===== config.mk =====
export PLATFORM = asap7
export DESIGN_NAME = pulse_channel
export DESIGN_NICKNAME = d
export VERILOG_FILES = /design/src/rtl/apu_pkg.sv /design/src/rtl/envelope_unit.sv /design/src/rtl/pulse_channel.sv
export SDC_FILE = /design/constraint.sdc
export NUM_CORES = 1
export LEC_CHECK = 0
export BUFFER_PORTS_ARGS = -buffer_cell BUFx2_ASAP7_75t_R
export CAP_MARGIN = 20
export CORE_MARGIN = 0.5
export CORE_UTILIZATION = 35
export CORNER = WC
export DETAILED_ROUTE_END_ITERATION = 10
export PLACE_DENSITY = 0.55
export SKIP_LAST_GASP = 1
export SLEW_MARGIN = 25
export SYNTH_ARGS = -nofsm -noshare
export SYNTH_HDL_FRONTEND = slang
export SYNTH_HIERARCHICAL = 1
export SYNTH_MINIMUM_KEEP_SIZE = 0
export SYNTH_SLANG_ARGS = --single-unit

===== constraint.sdc =====
# times in ps, capacitances in fF
create_clock -name clk -period 495 [get_ports clk]
set_input_delay 49.5 -clock clk [delete_from_list [all_inputs] [get_ports clk]]
set_output_delay 49.5 -clock clk [all_outputs]
set_load 1 [all_outputs]

===== src/rtl/apu_pkg.sv =====
// Shared APU constants: length lookup, duty patterns and register field positions.
// Used by the pulse and noise channels.
package apu_pkg;

    localparam int R4000_DUTY_LSB  = 6;
    localparam int R4000_HALT_BIT  = 5;
    localparam int R4000_CONST_BIT = 4;
    localparam int R4003_LEN_LSB   = 3;

    // Listed from index 31 down to index 0 so LEN_TABLE[i] is entry i.
    localparam logic [31:0][7:0] LEN_TABLE = {
        8'd30,  8'd32, 8'd28, 8'd16,  8'd26, 8'd72, 8'd24, 8'd192,
        8'd22,  8'd96, 8'd20, 8'd48,  8'd18, 8'd24, 8'd16, 8'd12,
        8'd14,  8'd26, 8'd12, 8'd14,  8'd10, 8'd60, 8'd8,  8'd160,
        8'd6,   8'd80, 8'd4,  8'd40,  8'd2,  8'd20, 8'd254, 8'd10
    };

    // Bit n of each entry is the output level at sequencer step n.
    localparam logic [3:0][7:0] DUTY_SEQ = {
        8'b1111_1001,
        8'b0001_1110,
        8'b0000_0110,
        8'b0000_0010
    };

endpackage


===== src/rtl/envelope_unit.sv =====
// Volume envelope: restart flag, 4-bit decay level and its divider.
// Produces either the constant volume or the current decay level.
module envelope_unit (
    input  logic       clk,
    input  logic       rst_n,
    input  logic       quarter_tick,
    input  logic       write_evt,
    input  logic [3:0] vol,
    input  logic       loop_en,
    input  logic       const_vol,
    output logic [3:0] level
);

    logic       start_q, start_d;
    logic [3:0] decay_q, decay_d;
    logic [3:0] div_q,   div_d;

    always_ff @(posedge clk or negedge rst_n) begin
        if (!rst_n) begin
            start_q <= 1'b0;
            decay_q <= 4'd0;
            div_q   <= 4'd0;
        end else begin
            start_q <= start_d;
            decay_q <= decay_d;
            div_q   <= div_d;
        end
    end

    always_comb begin
        start_d = start_q;
        decay_d = decay_q;
        div_d   = div_q;
        if (quarter_tick) begin
            if (start_q) begin
                start_d = 1'b0;
                decay_d = 4'd15;
                div_d   = vol;
            end else if (div_q == 4'd0) begin
                div_d = vol;
                if (decay_q != 4'd0) begin
                    decay_d = decay_q - 4'd1;
                end else if (loop_en) begin
                    decay_d = 4'd15;
                end
            end else begin
                div_d = div_q - 4'd1;
            end
        end
        // A write landing on a quarter tick is only seen at the following tick.
        if (write_evt) begin
            start_d = 1'b1;
        end
    end

    assign level = const_vol ? vol : decay_q;

endmodule


===== src/rtl/pulse_channel.sv =====
// APU square-wave voice: period timer, duty sequencer, envelope and length counter.
// Register buses are quasi-static; the 4003 write toggle arrives from another clock domain.
module pulse_channel
    import apu_pkg::*;
#(
    parameter int TIMER_W     = 11,
    parameter int SYNC_STAGES = 2
) (
    input  logic       clk,
    input  logic       rst_n,
    input  logic       enable,
    input  logic       apu_tick,
    input  logic       quarter_tick,
    input  logic       half_tick,
    input  logic [7:0] reg_4000,
    input  logic [7:0] reg_4002,
    input  logic [7:0] reg_4003,
    input  logic       reg_change,
    output logic [3:0] sample,
    output logic       active
);

    logic [7:0]             reg_4000_q, reg_4002_q, reg_4003_q;
    logic [SYNC_STAGES-1:0] sync_q;
    logic                   extra_q;
    logic                   write_evt;

    logic [TIMER_W-1:0]     timer_q, timer_d;
    logic [2:0]             step_q, step_d;
    logic [7:0]             length_q, length_d;
    logic [3:0]             sample_q, sample_d;
    logic                   active_q, active_d;

    logic [TIMER_W-1:0]     period;
    logic [3:0]             vol;
    logic                   halt;
    logic                   duty_bit;
    logic [3:0]             env_level;

    always_ff @(posedge clk or negedge rst_n) begin
        if (!rst_n) begin
            reg_4000_q <= 8'd0;
            reg_4002_q <= 8'd0;
            reg_4003_q <= 8'd0;
            sync_q     <= '0;
            extra_q    <= 1'b0;
        end else begin
            reg_4000_q <= reg_4000;
            reg_4002_q <= reg_4002;
            reg_4003_q <= reg_4003;
            sync_q     <= {sync_q[SYNC_STAGES-2:0], reg_change};
            extra_q    <= sync_q[SYNC_STAGES-1];
        end
    end

    assign write_evt = sync_q[SYNC_STAGES-1] ^ extra_q;
    assign period    = {reg_4003_q[2:0], reg_4002_q};
    assign vol       = reg_4000_q[3:0];
    assign halt      = reg_4000_q[R4000_HALT_BIT];
    assign duty_bit  = DUTY_SEQ[reg_4000_q[R4000_DUTY_LSB +: 2]][step_q];

    envelope_unit u_env (
        .clk          (clk),
        .rst_n        (rst_n),
        .quarter_tick (quarter_tick),
        .write_evt    (write_evt),
        .vol          (vol),
        .loop_en      (halt),
        .const_vol    (reg_4000_q[R4000_CONST_BIT]),
        .level        (env_level)
    );

    always_ff @(posedge clk or negedge rst_n) begin
        if (!rst_n) begin
            timer_q  <= '0;
            step_q   <= 3'd0;
            length_q <= 8'd0;
            sample_q <= 4'd0;
            active_q <= 1'b0;
        end else begin
            timer_q  <= timer_d;
            step_q   <= step_d;
            length_q <= length_d;
            sample_q <= sample_d;
            active_q <= active_d;
        end
    end

    always_comb begin
        timer_d  = timer_q;
        step_d   = step_q;
        length_d = length_q;

        if (apu_tick) begin
            if (timer_q == '0) begin
                timer_d = period;
                step_d  = step_q + 3'd1;
            end else begin
                timer_d = timer_q - TIMER_W'(1);
            end
        end
        // The sequencer restart overrides any advance; the timer keeps running.
        if (write_evt) begin
            step_d = 3'd0;
        end

        if (!enable) begin
            length_d = 8'd0;
        end else if (write_evt) begin
            length_d = LEN_TABLE[reg_4003_q[R4003_LEN_LSB +: 5]];
        end else if (half_tick && !halt && length_q != 8'd0) begin
            length_d = length_q - 8'd1;
        end

        if (length_q == 8'd0 || period < TIMER_W'(8) || !duty_bit) begin
            sample_d = 4'd0;
        end else begin
            sample_d = env_level;
        end
        active_d = (length_q != 8'd0);
    end

    assign sample = sample_q;
    assign active = active_q;

endmodule

# Yosys cells after proc, flatten, opt, wreduce, memory -nomap -nowiden
# Memories as Yosys holds them, arrays and structs flattened.
# Cells that the tools add are included.
[word_totals] regBits=63 latchBits=0 ramBits=0 rom_bits=256 output_inout_bits=5 word_cells=65 mem_count=1
[memory_table] name="(name not given)" depth=32 width=8 rd=1 rd_ports_with_merged_regs=0 wr=0 line="pulse_channel.sv:110" text="length_d = LEN_TABLE[reg_4003_q[R4003_LEN_LSB +: 5]];"
[classes] add_sub_neg=5 multipliers=0 n_div=0 magnitude_cmp=4 n_eq_ne=1 shift=0 mux=22 bitwise_logic=1 n_reduce_logical=18
[op_table] operator="$mux 8" n=5
[op_table] operator="$mux 4" n=8
[op_table] operator="$bmux 8 s2" n=1
[op_table] operator="$logic_not 11->1" n=1
[op_table] operator="$lt 11x4->1 const B" n=1
[op_table] operator="$mux 11" n=1
[op_table] operator="$sub 11x1->11 const B" n=1
[op_table] operator="$mux 3" n=3
[op_table] operator="$logic_not 8->1" n=1
[op_table] operator="$reduce_bool 2->1" n=4
[op_table] operator="$reduce_bool 8->1" n=1
[op_table] operator="$sub 4x1->4 const B" n=2
[op_table] operator="$sub 8x1->8 const B" n=1
[op_table] operator="$lt 5x6->1 const B" n=1
[op_table] operator="$logic_not 4->1" n=1
[op_table] operator="$lt 3x4->1 const B" n=1
[op_table] operator="$reduce_bool 4->1" n=1
[op_table] operator="$add 3x1->3 const B" n=1
[op_table] operator="$bmux 1 s3" n=1
[op_table] operator="$lt 2x3->1 const B" n=1
[op_table] operator="$mux 1" n=3
[op_table] operator="$ne 3x1->1 const B" n=1
[op_table] operator="$reduce_and 3->1" n=1
[op_table] operator="$reduce_bool 3->1" n=1
[op_table] operator="5 further kinds" n=8

# Logic depth before layout (Yosys ltp)
# Gate-level depths: netlist (run 1).
[depth] ltp_word=7 ltp_mapped=7 mapped_depth_nobuf=6

# Hierarchy
# The synthesis (run 1) kept the hierarchy.
[by_module_without_submodules] mod="pulse_channel" instances=1 cells_each=251 area_each_um2=38.302 seq_area_each_um2=20.470
[by_module_without_submodules] mod="envelope_unit" instances=1 cells_each=70 area_each_um2=8.806 seq_area_each_um2=3.412

# Worst setup path after synthesis (run 1)
# No wires, ideal clock.
[synth_path] path_type="reg-to-reg" start="register timer_q[0]" end="register timer_q[10]" setup_ps=33.3 arrival_time_ps=390.2 t_required_ps=461.7 setup_slack_ps=71.5 path_stages_with_launch=6 path_buffers=0 period_less_slack_ps=423.5 path_cell_list="DFFASRHQNx1 -> AND4x2 -> AND4x2 -> AND4x2 -> AND4x1 -> OR2x6"
[synth_via] elab_chain_len=2 word_cells_on_any_way=3 cone_classes="1 x add/sub; 1 x mux; 1 x reduce/logical"
[synth_rtl] item="start: declaration" line="pulse_channel.sv:28" text="logic [TIMER_W-1:0] timer_q, timer_d;"
[synth_rtl] item="start signal: assignment" line="pulse_channel.sv:81" text="timer_q <= timer_d;"
[synth_rtl] item="$sub 11x1->11 / $logic_not 11->1 (equally long branches)" line="pulse_channel.sv:99, pulse_channel.sv:95"
[synth_rtl] item="$mux 11 *" line="pulse_channel.sv:95" text="if (timer_q == '0) begin"
# Every way passes the cells marked *; elsewhere a longest branch is shown, timed or not.
# A chain may end at the register's enable or synchronous reset.

# Worst setup path after layout (run 1)
# Ends and elaborated chain as after synthesis.

==> flow_summary.toml, run 1 <==
[yosys]
synth_top_area_frac = 0.507
synth.cell_area_um2 = 47.1
ys_warn_count = 33
ys_ff_latch = 63
ys_top_cells_by_count = "DFFASRHQNx1, INVx1, AO21x1"
ys_seq_area_frac = 0.507
yosysMostFrequentCell = "DFFASRHQNx1"
ys.flop_type = "DFFASRHQNx1"
synth_area_per_cell_um2 = 0.147
synth.distinct_cells = 41
async_reset_ff_frac = 1.00
synth.area.top_cells = "DFFASRHQNx1, AO21x1, INVx1"
yosysTopAreaCell = "DFFASRHQNx1"
syn_inst = 321

[power]
ir_drop_mv = 1.47
leakage_nw = 539
combPwrFrac = 0.245
intPower_mw = 0.199
power_mw = 0.295
seq_power_share = 0.468
clkPwrFrac = 0.287
switching_share = 0.322
switchingPower_mw = 0.0948
power.density_nw_per_um2 = 4950

[finish]
area_delta_synth_final_pct = 26.3
drive_gt1_frac = 0.338
multi_input_area_um2 = 19.7
layout.filler_cells = 709
ff_latch_area_um2 = 23.9
num_antenna_cells = 0
nets = 502

[worst_setup_path]
reg2reg_depth = 5
critPathLaunch = "timer_q[0]"
r2r_start = "timer_q[0]"
worstSetupStartpointType = "flip-flop"
cp_max_fo = 6
crit_path_end_kind = "flip-flop"
required_ps = 556
rr_endpoint = "timer_q[10]"
rrSetupSlack_ps = 49
critPathArrivalTime_ps = 507
crit_type = "reg -> reg"

[sta]
min_period_ps = 446
drv_slew = 0
final-setup-viol-count = 0
fmax_mhz = 2240
max-slew-margin-rel = 0.434
max_slew.worst_pin.slew_ps = 181
fin_skew_ps = 5.61
rsz0062_at_grt = "false"
finalHoldViolCount = 0
setup-tns-final_ps = 0
period_share = 0.900

[grt]
grt_max_degree = 38
overflow = 0
grt_pass1_wl_um = 1380
grt_util_all_layers = 0.0666
grt_pass1_vias = 3233

[clocking]
insertion_delay_ps = 90
clock_sinks = 63
h-tree-depth = 3
numCtsBuffers = 9
cts_tree = "done"
clock-root-buffer = "BUFx4"
cts_buffer_depth = 2
post-cts-setup-buffers = 0
clk_pin_slew_ps = 32

[die]
start_util = 0.359
die-area_um2 = 159
die_h_um = 12.6
coreArea_um2 = 131
row_count = 42
die_x_um = 12.6
io_pins = 36

[detailed_routing]
dr.pass1.iters = 4
wirelength_um = 799
via_count = 3335
drtAntennaViolNets = 0
post_drt_via_cell_ratio = 5.96
wire_per_inst_um = 1.43
drc_errors = 0
drtIter0Drc = 94

[hold_path]
worstHoldPathCells = 3
hp-class = "in -> reg"
whs_endpoint = "u_env/decay_q[1]"
min_from = "quarter_tick"

[placed_design]
place.gp.congestion = 0.518
post-dp-hpwl_um = 567
portBuffers = 35

[outcome]
status = "finished, final reports clean"

[job]
drv_cap = 0
==> final cells by class <==
cell class | count | share of cell area
Clock buffer | 14 | 0.0255
Clock inverter | 2 | 0.00269
Inverter | 51 | 0.0377
Multi-Input combinational cell | 190 | 0.330
Sequential cell | 63 | 0.401
Tap cell | 84 | 0.0412
Tie cell | 63 | 0.0463
Timing Repair Buffer | 93 | 0.115
==> power groups by stage <==
| stage | clock network (mW) | logic, mW | registers [mW] |
|---|---|---|---|
| 6_report | 0.0845 | 0.0722 | 0.138 |
| 5_1_grt | 0.0910 | 0.0765 | 0.140 |
| 4_1_cts | 0.0869 | 0.0723 | 0.138 |
| 3_5_place_dp | 0 | 0.0668 | 0.140 |
| 3_3_place_gp | 0 | 0.0663 | 0.140 |
| 2_1_floorplan | 0 | 0.0597 | 0.135 |
==> worst max-delay path, cell delays in order, from the launching register on <==
cell and delay (ps):
DFFASRHQNx1 115, AND4x2 75, AND4x2 74, AND4x2 67, AND4x1 52, OR2x6 32
==> state kept, by name, indices dropped and copies added (netlist names) <==
signal	count
u_env/div_q	4
reg_4000_q	8
sample	4
active	1
sync_q	2
reg_4003_q	8
u_env/start_q	1
step_q	3
timer_q	11
extra_q	1
u_env/decay_q	4
reg_4002_q	8
length_q	8
==> cell families after synthesis <==
logic type / synth area share
compound gates: 0.208
simple gates: 0.192
buf+inv: 0.0737
flops: 0.507
xor+xnor: 0.0173
other cells: 0.00186
==> placed cells by master, fill, tap and decap left out, types with 10 or more instances in the layout <==
cell          n
AND2x2       10
TIEHIx1      63
OA21x2       13
AND3x1       21
DFFASRHQNx1  63
AO21x1       41
INVx1        50
BUFx2        94
NAND2x1      14
AOI21x1      11
==> layer usage <==
metal / wire length, um / global-route usage / part of all wire
M2: 319 / 0.148 / 0.40
M3: 403 / 0.133 / 0.50
M6: 0 / 0 / 0
M7: 0 / 0 / 0
M4: 56 / 0.0239 / 0.070
M5: 19 / 0.0213 / 0.024
==> stage by stage <==
stage,hold slack (ps),cells,utilization,area (um2),setup slack (ps)
4_1_cts,0.546,559,0.454,59.4,49.1
3_5_place_dp,56.4,490,0.411,53.9,55.7
3_3_place_gp,56.2,490,0.411,53.9,61.5
2_1_floorplan,21.3,382,-,49.8,71.5
5_1_grt,0.220,560,0.454,59.5,37.6
6_report,6.94,560,0.454,59.5,49.4
==> repair_timing <==
action / 4_1_cts / 5_1_grt
hold buffers: 53 / 1
endpoints found under the hold margin: 52 / 1
gates resized for setup: 0 / 0
==> worst max path at each step <==
| stage | end | depth (start not counted) | slack, ps |
|---|---|---|---|
| finish | timer_q[10] | 5 | 49 |
| global route | timer_q[10] | 5 | 38 |
| floorplan | timer_q[10] | 5 | 71 |
| global placement | timer_q[10] | 5 | 61 |
| CTS | timer_q[10] | 5 | 49 |
| detailed placement | timer_q[10] | 5 | 56 |
Power figures use the tool's default switching activity.
==> run 2, diff against run 1 <==
--- a/config.mk
+++ b/config.mk
@@ -5,13 +5,12 @@
 export SDC_FILE = /design/constraint.sdc
 export NUM_CORES = 1
 export LEC_CHECK = 0
-export BUFFER_PORTS_ARGS = -buffer_cell BUFx2_ASAP7_75t_R
+export BUFFER_PORTS_ARGS = -buffer_cell BUFx4_ASAP7_75t_R
 export CAP_MARGIN = 20
 export CORE_MARGIN = 0.5
 export CORE_UTILIZATION = 35
 export CORNER = WC
 export DETAILED_ROUTE_END_ITERATION = 10
-export PLACE_DENSITY = 0.55
 export SKIP_LAST_GASP = 1
 export SLEW_MARGIN = 25
 export SYNTH_ARGS = -nofsm -noshare
==> run 2 against run 1 <==
Count of clock-buffer cells in the layout rose by 1; cell count did not move; fmax fell by 0.61%; sequential power barely moved; worst setup slack got worse by 2.7 ps; hold slack improved by 2.5 ps; critical path depth did not move; largest power group unchanged; highest routed layer unchanged.
==> flow_summary.toml, run 2 (synthesis gave the netlist of run 1 again) <==
[die]
die_h_um = 12.6
die_x_um = 12.6
row_count = 42
start_util = 0.359
io_pins = 36
coreArea_um2 = 131
die-area_um2 = 159

[grt]
grt_util_all_layers = 0.0671
overflow = 0
grt_pass1_wl_um = 1380
grt_pass1_vias = 3276
grt_max_degree = 64

[worst_setup_path]
cp_num_buf_inv = 0
critPathArrivalTime_ps = 509
crit_type = "reg -> reg"
r2r_start = "timer_q[0]"
required_ps = 555
crit_top_cell = "AND4x2"
path_cells = "AND4x2, AND4x2, AND4x2, AND4x1, OR2x6"
critPathLaunch = "timer_q[0]"
critPathSlowestCell = "DFFASRHQNx1"
cp_max_fo = 6
path_delay_family = "simple AND/OR/NAND/NOR gates"
max_stage_delay_ps = 114
worstSetupStartpointType = "flip-flop"
crit_path_end_kind = "flip-flop"

[placed_design]
place.gp.congestion = 0.521
portBuffers = 35
dp.cells = 489
post-dp-hpwl_um = 564

[finish]
regMostFlops = "timer_q"
mostFrequentLayoutCells = "DFFASRHQNx1, TIEHIx1, BUFx2, INVx1, BUFx4"
fin_cells = 560
drive_gt1_frac = 0.338
multi_input_area_um2 = 19.7
layout.filler_cells = 708
fin_util = 0.465
area_delta_synth_final_pct = 29.3
ff_latch_area_um2 = 23.9
num_antenna_cells = 0
nets = 503
largest_reg_flops = 11

[sta]
min_period_ps = 448
setup-tns-final_ps = 0
fmax_mhz = 2230
period_share = 0.906
fin_skew_ps = 5.71
drv_slew = 0
finalHoldViolCount = 0
hold_ws_ps = 9.40
final-setup-viol-count = 0
max_slew.worst_pin.slew_ps = 143
rsz0062_at_grt = "false"
max-slew-margin-rel = 0.554

[clocking]
cts_tree = "done"
h-tree-depth = 3
clk_pin_slew_ps = 30
numCtsBuffers = 9
clock-root-buffer = "BUFx4"
clock_sinks = 63
insertion_delay_ps = 90
post-cts-setup-buffers = 0
postCtsHoldBufs = 51
post_cts_resized = 0
cts_buffer_depth = 2

[power]
power.density_nw_per_um2 = 4870
ir_drop_mv = 1.80
power_mw = 0.296
leakage_nw = 576

[detailed_routing]
drtIter0Drc = 102
wirelength_um = 823
drc_errors = 0
drtAntennaViolNets = 0
dr.pass1.iters = 4
via_count = 3424
post_drt_via_cell_ratio = 6.11
wire_per_inst_um = 1.47

[outcome]
status = "finished, final reports clean"

[job]
drv_cap = 0

[hold_path]
hp-class = "in -> async"
-- run 2: cell count changes in the layout (fill, tap and decap cells not counted) --
cell     previous run  this run
INVx3               1         0
BUFx2              94        61
BUFx5               1         0
INVx4               1         0
BUFx16f             0         1
BUFx3               1         0
BUFx12f             0         1
BUFx4               9        44
-- run 2: worst paths after layout --
check | endpoint | slack, ps | cells after the start
max in group asynchronous | reg_4003_q[4] | 427 | 3
setup / recovery | timer_q[10] | 47 | 5
min in group clk | u_env/div_q[1] | 10 | 3
hold reg to reg | sync_q[1] | 68 | 1
setup reg to reg | timer_q[10] | 47 | 5
hold / removal | u_env/div_q[0] | 9 | 3
-- run 2: area by class of cell --
| cell class | count | area share |
|---|---|---|
| flip-flops and latches | 63 | 0.392 |
| multi-input cells | 190 | 0.323 |
| repair buffers | 94 | 0.136 |
| tie cells | 63 | 0.0452 |
| well taps | 84 | 0.0402 |
| inverters | 51 | 0.0369 |
| clock buffers | 15 | 0.0261 |
-- run 2: routing by layer --
metal	part of all wire	wire, um	track usage
M7	0	0	0
M3	0.51	420	0.138
M2	0.39	324	0.140
M6	0	0	0
M4	0.067	55	0.0286
M5	0.027	22	0.0216
-- run 2: through the flow --
stage	area (um2)	setup slack (ps)
6_report	60.9	46.7
5_1_grt	60.9	37.2
4_1_cts	60.1	48.2
3_5_place_dp	54.8	50.9
3_3_place_gp	54.8	61.0
2_1_floorplan	49.8	71.5
-- run 2: worst reg2reg max path, stage delays in order, from the launching register on --
cell and delay, ps:
DFFASRHQNx1 114, AND4x2 77, AND4x2 76, AND4x2 67, AND4x1 53, OR2x6 33
-- run 2: report_power, final --
part	switching (mW)	internal (mW)
clock	0.0391	0.0434
sequential	0.0199	0.118
combinational	0.0342	0.0414
==> run 3, diff against run 2 <==
--- a/config.mk
+++ b/config.mk
@@ -7,10 +7,12 @@
 export LEC_CHECK = 0
 export BUFFER_PORTS_ARGS = -buffer_cell BUFx4_ASAP7_75t_R
 export CAP_MARGIN = 20
+export CORE_ASPECT_RATIO = 1.2
 export CORE_MARGIN = 0.5
 export CORE_UTILIZATION = 35
 export CORNER = WC
 export DETAILED_ROUTE_END_ITERATION = 10
+export PLACE_DENSITY = 0.52
 export SKIP_LAST_GASP = 1
 export SLEW_MARGIN = 25
 export SYNTH_ARGS = -nofsm -noshare
==> run 3 against run 2 <==
Core utilization grew 0.59 points; routed wire length increased by 0.97%; critical path type unchanged; power up 1.6%; combinational power is 4.6% higher; non-clock buffer count grew 4; sequential power hardly changed; clock skew is 0.79 ps higher; largest cell class unchanged; cell count increased by 2.1%; via count is 3.1% lower; count of clock-buffer cells in the layout decreased by 4.
==> flow_summary.toml, run 3 (synthesis gave the netlist of run 1 again) <==
[finish]
num_antenna_cells = 0
mostFrequentLayoutCells = "DFFASRHQNx1, TIEHIx1, BUFx2, INVx1, BUFx4"
ff_latch_area_um2 = 23.9
regMostFlops = "timer_q"
area_delta_synth_final_pct = 30.7
fin_cells = 572
drive_gt1_frac = 0.344
multi_input_area_um2 = 19.7
largest_reg_flops = 11
nets = 507
layout.filler_cells = 687

[power]
ir_drop_mv = 2.15
combPwrFrac = 0.264
power.density_nw_per_um2 = 4890
leakage_nw = 583
clkPwrFrac = 0.286
switching_share = 0.327
switchingPower_mw = 0.0984
intPower_mw = 0.202
seq_power_share = 0.451

[sta]
final-setup-viol-count = 0
hold_ws_ps = 5.68
max_slew.worst_pin.slew_ps = 150
rsz0062_at_grt = "false"
fmax_mhz = 2340
fin_skew_ps = 6.50
setup-tns-final_ps = 0
max-slew-margin-rel = 0.532
drv_slew = 0
min_period_ps = 427
finalHoldViolCount = 0
period_share = 0.863

[placed_design]
dp.cells = 500
post-dp-hpwl_um = 567
place.gp.congestion = 0.494
portBuffers = 35

[detailed_routing]
wirelength_um = 831
drtAntennaViolNets = 0
drc_errors = 0
dr.pass1.iters = 3
drtIter0Drc = 57
wire_per_inst_um = 1.45
via_count = 3318
post_drt_via_cell_ratio = 5.80

[die]
die_h_um = 13.7
io_pins = 36
die-area_um2 = 159
die_x_um = 11.6
row_count = 46
coreArea_um2 = 131
start_util = 0.360

[grt]
grt_util_all_layers = 0.0686
grt_pass1_wl_um = 1410
grt_max_degree = 64
overflow = 0
grt_pass1_vias = 3262

[worst_setup_path]
worstSetupStartpointType = "flip-flop"
crit_path_end_kind = "flip-flop"
required_ps = 556
critPathArrivalTime_ps = 489
crit_type = "reg -> reg"
cp_max_fo = 6

[outcome]
status = "finished, final reports clean"

[hold_path]
hp-class = "in -> reg"

[clocking]
clock_sinks = 63
clock-root-buffer = "BUFx4"
clk_pin_slew_ps = 34
cts_tree = "done"
numCtsBuffers = 9
post_cts_resized = 0
h-tree-depth = 3
insertion_delay_ps = 92
cts_buffer_depth = 2

[job]
drv_cap = 0
==> run 3: cell types whose count changed in the layout (fill, tap and decap cells not counted), sizes merged <==
cell | before | now
INV | 51 | 55
==> run 3: path summary, 6_finish.rpt <==
check / from / end / slack [ps] / cells past startpoint
worst min register to register: sync_q[0] / sync_q[1] / 67 / 1
max in group asynchronous: rst_n / reg_4003_q[1] / 395 / 5
min in group asynchronous: rst_n / u_env/div_q[2] / 27 / 4
worst max register to register: timer_q[2] / timer_q[10] / 68 / 5
worst min-delay path: quarter_tick / u_env/div_q[1] / 6 / 3
worst max-delay path: timer_q[2] / timer_q[10] / 68 / 5
==> run 3: per-layer routing <==
layer / routed length (um) / up-vias / global-route usage / part of all wire
M7: 0 / - / 0 / 0
M6: 0 / 0 / 0 / 0
M5: 24 / 0 / 0.0287 / 0.029
M4: 48 / 28 / 0.0209 / 0.058
M3: 432 / 134 / 0.140 / 0.52
M2: 326 / 1818 / 0.146 / 0.39
M1: - / 1338 / - / -
==> run 3: metrics by stage <==
stage	util	instance area (um2)	worst slack, ps	power (mW)
finish	0.471	61.6	67.6	0.301
global route	0.471	61.6	53.4	0.314
detailed placement	0.422	55.2	75.6	0.211
global placement	0.422	55.2	81.9	0.210
CTS	0.464	60.6	65.8	0.302
floorplan	-	49.8	71.5	0.195
==> run 3: area by class of cell <==
type | instances | area share
Sequential cell | 63 | 0.388
Tie cell | 63 | 0.0448
Tap cell | 92 | 0.0436
Timing Repair Buffer | 98 | 0.141
Clock buffer | 11 | 0.0216
Clock inverter | 4 | 0.00545
Inverter | 51 | 0.0365
Multi-Input combinational cell | 190 | 0.320
==> run 3: worst max-delay path, cell delays in order (launching register included) <==
cell	delay, ps
DFFASRHQNx1	103
AND4x2	69
AND4x2	73
AND4x2	66
AND4x1	52
OR2x6	32
==> run 3: timing repair <==
item,4_1_cts,5_1_grt
setup buffers,0,0
hold buffers,51,4
endpoints found under the hold margin,26,14
==> run 3: power groups by stage <==
stage	registers (mW)	logic [mW]	clock network, mW
after detailed placement	0.138	0.0723	0
after floorplan	0.135	0.0597	0
after CTS	0.136	0.0778	0.0883
final	0.136	0.0794	0.0860
after global placement	0.138	0.0721	0
after global routing	0.137	0.0839	0.0923
